$ cat src/rtl/uart_mmio.sv
// uart_mmio: memory-mapped 8N1 UART responder for the CPU data bus.
//   Window 0x40000018..0x40000023 (decode on addr[31:2]):
//     TXD 0x18  W: byte to send (dropped while busy)  R: 0
//     RXD 0x1C  R: {24'h0, rx_byte}; a read clears rx_valid
//     CON 0x20  R: {28'h0, frame_err, overrun, tx_busy, rx_valid}
//               W: W1C, bit2 clears overrun, bit3 clears frame_err
// Ports:
//   clk        - single clock, rising edge
//   reset      - synchronous, active-low
//   rd, wr     - CPU MemRd / MemWr
//   addr       - CPU byte address
//   wdata      - CPU store data
//   rdata      - combinational read data (0 when rd=0 or outside window)
//   rx         - asynchronous serial input (16x oversampled)
//   tx         - registered serial output
module uart_mmio #(
  parameter int CLK_FREQ = 100000000,
  parameter int BAUD     = 9600,
  parameter int DIV      = CLK_FREQ / (BAUD * 16)
) (
  input  logic        clk,
  input  logic        reset,
  input  logic        rd,
  input  logic        wr,
  input  logic [31:0] addr,
  input  logic [31:0] wdata,
  output logic [31:0] rdata,
  input  logic        rx,
  output logic        tx
);

  localparam int BIT = 16 * DIV;
  localparam int DW  = (DIV > 1) ? $clog2(DIV) : 1;
  localparam int BW  = $clog2(BIT);

  typedef enum logic [1:0] {TX_IDLE, TX_START, TX_DATA, TX_STOP} tx_state_t;
  typedef enum logic [2:0] {RX_IDLE, RX_START, RX_DATA, RX_STOP, RX_WAIT_HIGH} rx_state_t;

  logic          sel_txd, sel_rxd, sel_con;
  logic          rxd_read, con_wr, tx_accept, tx_busy;
  logic [DW-1:0] tcnt;
  logic          tick;

  tx_state_t     tx_state;
  logic [BW-1:0] tx_timer;
  logic          bit_end;
  logic [2:0]    tx_idx;
  logic [7:0]    tx_shift;

  rx_state_t     rx_state;
  logic          rx_meta, rx_s;
  logic [3:0]    rx_ticks;
  logic [2:0]    rx_idx;
  logic [7:0]    rx_shift, rx_byte;
  logic          rx_valid, overrun, frame_err;

  logic          unused_bits;
  assign unused_bits = ^{addr[1:0], wdata[31:8]};

  assign sel_txd   = (addr[31:2] == 30'h1000_0006);
  assign sel_rxd   = (addr[31:2] == 30'h1000_0007);
  assign sel_con   = (addr[31:2] == 30'h1000_0008);
  assign rxd_read  = rd && sel_rxd;
  assign con_wr    = wr && sel_con;
  assign tx_busy   = (tx_state != TX_IDLE);
  assign tx_accept = wr && sel_txd && !tx_busy;

  always_comb begin
    rdata = '0;
    if (rd) begin
      if (sel_rxd)      rdata = {24'h0, rx_byte};
      else if (sel_con) rdata = {28'h0, frame_err, overrun, tx_busy, rx_valid};
    end
  end

  // Free-running oversample tick shared by the receiver.
  assign tick = (tcnt == DW'(DIV - 1));

  always_ff @(posedge clk) begin
    if (!reset)    tcnt <= '0;
    else if (tick) tcnt <= '0;
    else           tcnt <= tcnt + 1'b1;
  end

  // Transmitter runs its own BIT-clock timer, restarted on acceptance,
  // so every bit is exactly BIT clocks regardless of tick phase.
  assign bit_end = (tx_timer == BW'(BIT - 1));

  always_ff @(posedge clk) begin
    if (!reset) begin
      tx_state <= TX_IDLE;
      tx       <= 1'b1;
      tx_timer <= '0;
      tx_idx   <= '0;
      tx_shift <= '0;
    end else begin
      if (tx_state != TX_IDLE) tx_timer <= bit_end ? '0 : tx_timer + 1'b1;
      case (tx_state)
        TX_IDLE: begin
          tx <= 1'b1;
          if (tx_accept) begin
            tx_shift <= wdata[7:0];
            tx       <= 1'b0;
            tx_timer <= '0;
            tx_state <= TX_START;
          end
        end
        TX_START: if (bit_end) begin
          tx       <= tx_shift[0];
          tx_idx   <= '0;
          tx_state <= TX_DATA;
        end
        TX_DATA: if (bit_end) begin
          tx       <= tx_shift[1];
          tx_shift <= {1'b0, tx_shift[7:1]};
          tx_idx   <= tx_idx + 1'b1;
          if (tx_idx == 3'd7) begin
            tx       <= 1'b1;
            tx_state <= TX_STOP;
          end
        end
        TX_STOP: if (bit_end) tx_state <= TX_IDLE;
        default: tx_state <= TX_IDLE;
      endcase
    end
  end

  // Receiver. Clears are applied first so same-cycle sets win.
  always_ff @(posedge clk) begin
    if (!reset) begin
      rx_meta   <= 1'b0;
      rx_s      <= 1'b0;
      rx_state  <= RX_IDLE;
      rx_ticks  <= '0;
      rx_idx    <= '0;
      rx_shift  <= '0;
      rx_byte   <= '0;
      rx_valid  <= 1'b0;
      overrun   <= 1'b0;
      frame_err <= 1'b0;
    end else begin
      rx_meta <= rx;
      rx_s    <= rx_meta;
      if (rxd_read)            rx_valid  <= 1'b0;
      if (con_wr && wdata[2])  overrun   <= 1'b0;
      if (con_wr && wdata[3])  frame_err <= 1'b0;
      case (rx_state)
        RX_IDLE: if (!rx_s) begin
          rx_ticks <= '0;
          rx_state <= RX_START;
        end
        RX_START: if (tick) begin
          if (rx_ticks == 4'd7) begin
            rx_ticks <= '0;
            rx_idx   <= '0;
            rx_state <= rx_s ? RX_IDLE : RX_DATA;
          end else begin
            rx_ticks <= rx_ticks + 1'b1;
          end
        end
        RX_DATA: if (tick) begin
          rx_ticks <= rx_ticks + 1'b1;
          if (rx_ticks == 4'd15) begin
            rx_shift <= {rx_s, rx_shift[7:1]};
            rx_idx   <= rx_idx + 1'b1;
            if (rx_idx == 3'd7) rx_state <= RX_STOP;
          end
        end
        RX_STOP: if (tick) begin
          rx_ticks <= rx_ticks + 1'b1;
          if (rx_ticks == 4'd15) begin
            if (rx_s) begin
              // A same-cycle RXD read frees the holding register.
              if (rx_valid && !rxd_read) begin
                overrun <= 1'b1;
              end else begin
                rx_byte  <= rx_shift;
                rx_valid <= 1'b1;
              end
              rx_state <= RX_IDLE;
            end else begin
              frame_err <= 1'b1;
              rx_state  <= RX_WAIT_HIGH;
            end
          end
        end
        RX_WAIT_HIGH: if (rx_s) rx_state <= RX_IDLE;
        default: rx_state <= RX_IDLE;
      endcase
    end
  end

endmodule
$ cat config.mk
export PLATFORM = ihp-sg13g2
export DESIGN_NAME = uart_mmio
export DESIGN_NICKNAME = d
export VERILOG_FILES = /design/src/rtl/uart_mmio.sv
export SDC_FILE = /design/constraint.sdc
export NUM_CORES = 1
export LEC_CHECK = 0
export ABC_AREA = 1
export BUFFER_PORTS_ARGS = -buffer_cell sg13g2_buf_2
export CORE_MARGIN = 20
export CORE_UTILIZATION = 49
export CTS_BUF_LIST = sg13g2_buf_16
export CTS_CLUSTER_SIZE = 5
export DETAILED_ROUTE_END_ITERATION = 16
export PLACE_DENSITY = 0.81
export SLEW_MARGIN = 30
export SYNTH_ARGS = -nofsm -noshare
export SYNTH_HDL_FRONTEND = slang
export SYNTH_SLANG_ARGS = --single-unit
$ cat constraint.sdc
create_clock -name clk -period 1.5 [get_ports clk]
set_input_delay 0.45 -clock clk [delete_from_list [all_inputs] [get_ports clk]]
set_output_delay 0.45 -clock clk [all_outputs]
set_load 0.01 [all_outputs]
==> results by group, run 1 <==
Status
  – Status: finished with violations
  – Failing checks: fanout limit, setup timing

Placed design
  – Cells after DPL: 650
  – Placement Cell Area: 8040 um2
  – IO buf count: 51
  – Placer Congestion: 0.479
  – Post-DP HPWL: 10400 um
  – Setup WS pre-CTS: -0.210 ns

Clock network
  – CTS Buffer Depth: 2
  – Max H-tree Level: 4
  – CTS tree: done
  – Clock sinks: 69
  – CTS Buf Count: 17
  – CTS clock-pin slew for the worst setup and hold paths: 0.02 ns
  – Clock Latency Late Sink: 0.21 ns
  – Root Driver: buf_16

Worst setup path
  – CP arrival: 1.31 ns
  – WP buf/inv: 3
  – Cell breakdown of the critical path: buf_16 -> nor2_2 -> nand3b_1 -> nor3_2 -> nand2_2 -> nor2_2 -> nand2_2 -> inv_4 -> nand2_2 -> o21ai_1 -> buf_2
  – Worst path max stage delay: 0.13 ns
  – R2R Path End: tx_state[0]$_SDFFE_PN0P_
  – Most used cell, CP: nand2_2
  – Worst Reg-to-Reg Cells: 10
  – Setup crit end kind: primary output
  – CP delay by family, top: simple AND/OR/NAND/NOR gates
  – CP max FO: 4
  – Reg2reg start: tx_state[1]$_SDFFE_PN0P_
  – WS Path Type: input pin to primary output
  – Startpoint types: input pin
  – CP required: 1.05 ns
  – Slowest CP cell: nand3b_1
  – Reg2reg setup slack: 0.15 ns

Route
  – Iter 0 DRT Violations: 277
  – Vias: 3543
  – Wire length per cell: 19.6 um
  – Post-DRT Antenna Nets: 0
  – Total Wirelength: 13400 um
  – Drt via density: 5.20
  – Drt drc: 0
  – DR pass1 iterations: 4

Global routing
  – GRT Util Overall: 0.0741
  – Initial antenna violation count: 0
  – Number of global-route vias before repair: 3490
  – Remaining Overflow, GRT: 0
  – First-pass GRT wire length: 21000 um
  – Largest net degree at the start of global routing: 17

Floorplanning
  – Core ar.: 13300 um2
  – Starting Density: 0.510
  – Io pins: 102
  – Die Area: 24900 um2
  – Die Height: 158 um
  – Die Span X: 158 um
  – Num rows: 30
  – Tap cells: 0

STA
  – TNS Setup: -1.98 ns
  – Fmax achieved: 567 MHz
  – Final worst slack: -0.264 ns
  – Min Hold Slack: 0.256 ns
  – Tmin final: 1.76 ns
  – Worst-Margin Slew: 0.256 ns
  – RSZ-0062 raised after global routing: yes
  – Slew Limit Headroom: 0.898
  – Final Skew: 0.00399 ns
  – Hold Violations, Final: 0
  – Slew Viols, Final: 0
  – Pins over their fanout limit: 1
  – Setup violations, final: 8
  – Final period utilization: 1.18

Min path
  – Hold Path Sink: rx_s$_SDFF_PN0_
  – HP Class: flop to flop
  – Hold path start: rx_meta$_SDFF_PN0_
  – Worst Hold Depth: 2

Pwr
  – Logic gate share of total power: 0.087
  – Total Power: 5.41 mW
  – P_leak: 321 nW
  – Max IR drop VDD: 0.00797 V
  – Net Switching: 1.01 mW
  – Power Dens Cells: 595 nW/um2
  – Clock network power share: 0.428
  – Design internal power: 4.40 mW
  – Net Sw Frac: 0.187
  – Sequential share of power: 0.485

Logic synthesis
  – Seq/Total Area, Yosys: 0.497
  – Synth cell count leaders: nor2_1 (99), dfrbpq_1 (69), inv_1 (67), nand2_1 (50), nor3_1 (49)
  – Main flop type after synthesis: dfrbpq_1
  – Synth top area cells: dfrbpq_1 (50%), nor2_1 (11%), nor3_1 (6.5%)
  – Syn avg cell area: 13.6 um2
  – Count of cell types in the netlist: 27
  – Yosys top cell area share: 0.497
  – Most frequent cell after synthesis: nor2_1
  – Post-synthesis cell count: 501
  – Largest area contributor in the synthesized netlist: dfrbpq_1
  – #FFs+latches synth: 69
  – Mapped Area: 6800 um2
  – Syn. warnings: 1

Final layout
  – Filler Cell Count: 646
  – Synthesis-to-layout area growth: 33.6%
  – # nets final: 741
  – Final non-filler cell total: 681
  – Final core occ: 0.681
  – Antenna cells: 0
  – Fraction of layout instances using a drive strength above 1: 0.184
  – Fin area: 9090 um2

Flow run
  – Max-cap violations: 0
[worst min-delay path: stages, from the launching register on]
cell and delay, ns:
dfrbpq_1 0.16, nand2_1 0.03, inv_1 0.03
[power groups by stage]
stage               sequential [mW]  combinational [mW]  clock (mW)
floorplan                      2.63               0.298           0
global placement               2.64               0.387           0
detailed placement             2.64               0.423           0
CTS                            2.62               0.437        2.34
global route                   2.63               0.517        2.41
finish                         2.62               0.472        2.31
[worst max-delay path by stage]
stage / end / slack [ns] / cells after the start / start
finish: rdata[1] / -0.26 / 11 / addr[7]
global route: rdata[1] / -0.31 / 11 / addr[19]
CTS: rdata[1] / -0.25 / 11 / addr[6]
detailed placement: rdata[5] / -0.21 / 10 / addr[6]
global placement: rdata[5] / -0.20 / 10 / addr[6]
floorplan: rdata[0] / -0.02 / 9 / addr[6]
[state kept, by name (all words and copies together), names as in the netlist]
signal     flops
rx_state       3
tx_shift       8
tx_timer      14
rx_meta        1
frame_err      1
tx             1
rx_byte        8
rx_idx         3
rx_valid       1
overrun        1
rx_shift       8
rx_s           1
tcnt          10
tx_idx         3
rx_ticks       4
tx_state       2
[placed cells by master (no fill, tap or decap), drive strengths merged]
| cell | Yosys | routed |
|---|---|---|
| a21o | 1 | 1 |
| a21oi | 37 | 37 |
| a22oi | 1 | 1 |
| and2 | 3 | 3 |
| buf | 33 | 111 |
| dfrbpq | 69 | 69 |
| inv | 68 | 79 |
| nand2 | 53 | 53 |
| nand2b | 11 | 11 |
| nand3 | 15 | 15 |
| nand3b | 2 | 2 |
| nand4 | 7 | 7 |
| nor2 | 101 | 101 |
| nor2b | 12 | 12 |
| nor3 | 52 | 52 |
| nor4 | 6 | 6 |
| o21ai | 27 | 27 |
| tiehi | 1 | 69 |
| tielo | 1 | 24 |
| xor2 | 1 | 1 |
[area by class of cell]
| type | instances | area (um2) | share of cell area |
|---|---|---|---|
| clock inverters | 11 | 59.9 | 0.00659 |
| multi-input cells | 329 | 2950 | 0.325 |
| tie cells | 93 | 675 | 0.0743 |
| clock buffers | 17 | 771 | 0.0848 |
| repair buffers | 94 | 869 | 0.0956 |
| inverters | 68 | 381 | 0.0419 |
| flip-flops and latches | 69 | 3380 | 0.372 |
[cell families after synthesis]
kind of cell	count (synthesis)	share of synthesized area
and+or+nand+nor	262	0.320
buffers and inverters	101	0.0901
DFF	69	0.497
AOI/OAI and AO/OA	66	0.0888
other	2	0.00213
xor gates and xnor gates	1	0.00213
[metal layers]
layer	part of all wire	vias up	GRT usage	wire length, um
Metal1	-	1901	-	-
Metal5	0	-	0	0
Metal2	0.55	1529	0.200	7400
Metal3	0.39	113	0.106	5260
Metal4	0.054	0	0.00242	717
[repair_timing]
| action | 4_1_cts | 5_1_grt |
|---|---|---|
| resized for setup | 0 | 36 |
| hold buffers | 0 | 0 |
| pin swaps | 0 | 13 |
| setup buffers | 1 | 6 |
| endpoints found under the setup margin | 8 | 36 |
Power figures use the tool's default switching activity.
==> run 2, diff against run 1 <==
--- a/config.mk
+++ b/config.mk
@@ -13,7 +13,9 @@
 export CTS_CLUSTER_SIZE = 5
 export DETAILED_ROUTE_END_ITERATION = 16
 export PLACE_DENSITY = 0.81
+export SKIP_LAST_GASP = 1
 export SLEW_MARGIN = 30
 export SYNTH_ARGS = -nofsm -noshare
 export SYNTH_HDL_FRONTEND = slang
 export SYNTH_SLANG_ARGS = --single-unit
+export TNS_END_PERCENT = 50
==> run 2 against run 1 <==
  * The flow still finishes with violations (fanout limit, setup timing)
  * First-iteration DRC count decreased by 7.6%
  * Clock power about the same
  * Power about the same
  * Die area unchanged
  * Core utilization decreased by 0.26 points
  * Count of clock-buffer cells in the layout unchanged
  * Critical path depth unchanged
  * Combinational power decreased by 1%
  * Sequential power about the same
  * Worst hold slack improved by 0.00060 ns
  * Critical endpoint unchanged
==> results by group, run 2 (synthesis gave the netlist of run 1 again) <==
Clock network
  – CTS clock-pin slew for the worst setup and hold paths: 0.02 ns
  – Root Driver: buf_16
  – Clock Latency Late Sink: 0.21 ns
  – Post-CTS Hold Buffers: 0
  – CTS tree: done
  – Clock sinks: 69
  – CTS Buffer Depth: 2
  – CTS Buf Count: 17
  – Max H-tree Level: 4

Pwr
  – Power Dens Cells: 597 nW/um2
  – Max IR drop VDD: 0.00797 V
  – P_leak: 322 nW

Global routing
  – Remaining Overflow, GRT: 0
  – Largest net degree at the start of global routing: 17
  – Number of global-route vias before repair: 3490
  – First-pass GRT wire length: 21000 um
  – Initial antenna violation count: 0
  – GRT Util Overall: 0.0741

Placed design
  – Cells after DPL: 650
  – IO buf count: 51
  – Placer Congestion: 0.479
  – Setup WS pre-CTS: -0.210 ns
  – Post-DP HPWL: 10400 um

Status
  – Status: finished with violations
  – Failing checks: fanout limit, setup timing

STA
  – Slew Limit Headroom: 0.898
  – Final worst slack: -0.264 ns
  – Slew Viols, Final: 0
  – Pins over their fanout limit: 1
  – Setup violations, final: 8
  – Hold Violations, Final: 0
  – Tmin final: 1.76 ns
  – Fmax achieved: 567 MHz
  – TNS Setup: -1.98 ns
  – Final period utilization: 1.18
  – RSZ-0062 raised after global routing: yes
  – Final Skew: 0.00533 ns
  – Worst-Margin Slew: 0.256 ns

Final layout
  – Commonest non-fill, non-tap cell in the layout: nor2_1
  – Reg with most FFs: tx_timer
  – Synthesis-to-layout area growth: 33.1%
  – Final non-filler cell total: 681
  – Largest regs: tx_timer (14), tcnt (10)
  – Fraction of layout instances using a drive strength above 1: 0.176
  – Antenna cells: 0
  – Max reg flops: 14
  – Most frequent cells in the layout: nor2_1 (84), inv_1 (77), dfrbpq_1 (69), tiehi (69), buf_2 (53)
  – # nets final: 741

Worst setup path
  – WS Path Type: input pin to primary output
  – CP max FO: 4
  – Reg2reg start: rx_ticks[0]$_SDFFE_PN0P_
  – R2R Path End: rx_idx[1]$_SDFFE_PN0P_
  – Startpoint types: input pin
  – Worst Reg-to-Reg Cells: 10
  – CP required: 1.05 ns
  – CP arrival: 1.31 ns
  – Setup crit end kind: primary output
  – Reg2reg setup slack: 0.12 ns

Route
  – Iter 0 DRT Violations: 256
  – Wire length per cell: 19.6 um
  – Drt drc: 0
  – Vias: 3533
  – DR pass1 iterations: 4
  – Total Wirelength: 13300 um
  – Drt via density: 5.19
  – Post-DRT Antenna Nets: 0

Flow run
  – Max-cap violations: 0

Floorplanning
  – Die Height: 158 um
  – Num rows: 30
  – Die Span X: 158 um
  – Starting Density: 0.510
  – Die Area: 24900 um2
  – Core ar.: 13300 um2
  – Tap cells: 0
  – Io pins: 102

Min path
  – Hold path start: rx_meta$_SDFF_PN0_
  – Hold Path Sink: rx_s$_SDFF_PN0_
  – HP Class: flop to flop
  – Worst Hold Depth: 2
## run 2: worst max-delay path by stage
| stage | from | to | slack, ns | cells past startpoint |
|---|---|---|---|---|
| 2_1_floorplan | addr[6] | rdata[0] | -0.02 | 9 |
| 3_3_place_gp | addr[6] | rdata[5] | -0.20 | 10 |
| 3_5_place_dp | addr[6] | rdata[5] | -0.21 | 10 |
| 4_1_cts | addr[6] | rdata[1] | -0.25 | 11 |
| 5_1_grt | addr[19] | rdata[1] | -0.31 | 11 |
| 6_report | addr[7] | rdata[1] | -0.26 | 11 |
## run 2: report_power, final
| part | internal, mW | switching [mW] | total (mW) |
|---|---|---|---|
| registers | 2.59 | 0.0394 | 2.63 |
| clock network | 1.65 | 0.662 | 2.32 |
| logic | 0.156 | 0.310 | 0.466 |
## run 2: area by class of cell
| cell class | count | area, um2 |
|---|---|---|
| fill | 650 | 4280 |
| sequential | 69 | 3380 |
| multi-input combinational | 329 | 2930 |
| timing repair buffer | 94 | 864 |
| clock buffer | 17 | 771 |
| tie | 93 | 675 |
| inverter | 68 | 377 |
| clock inverter | 11 | 59.9 |
## run 2: worst max-delay path, stage by stage
cell      delay (ns)
buf_16          0.06
nor2_2          0.05
nand3b_1        0.13
nor3_2          0.13
nand2_2         0.09
nor2_2          0.07
nand2_2         0.09
inv_4           0.05
nand2_2         0.06
o21ai_1         0.04
buf_2           0.10
## run 2: routing by layer
| metal | track usage | up-vias | wire length [um] |
|---|---|---|---|
| Metal3 | 0.106 | 114 | 5230 |
| Metal5 | 0 | - | 0 |
| Metal4 | 0.00242 | 0 | 656 |
| Metal1 | - | 1901 | - |
| Metal2 | 0.200 | 1518 | 7450 |
## run 2: through the flow
stage	hold slack, ns	instance area [um2]	util	power (mW)
final	0.256	9050	0.679	5.41
after global placement	0.247	8040	0.603	3.02
after detailed placement	0.250	8040	0.603	3.06
after floorplan	0.241	7510	-	2.93
after global routing	0.269	9050	0.679	5.56
after CTS	0.250	8880	0.666	5.40
## run 2: repair_timing
action / 4_1_cts / 5_1_grt
setup buffers: 1 / 6
resized for setup: 0 / 29
endpoints found under the setup margin: 8 / 36
endpoints found under the hold margin: 0 / 0
pin swaps: 0 / 13
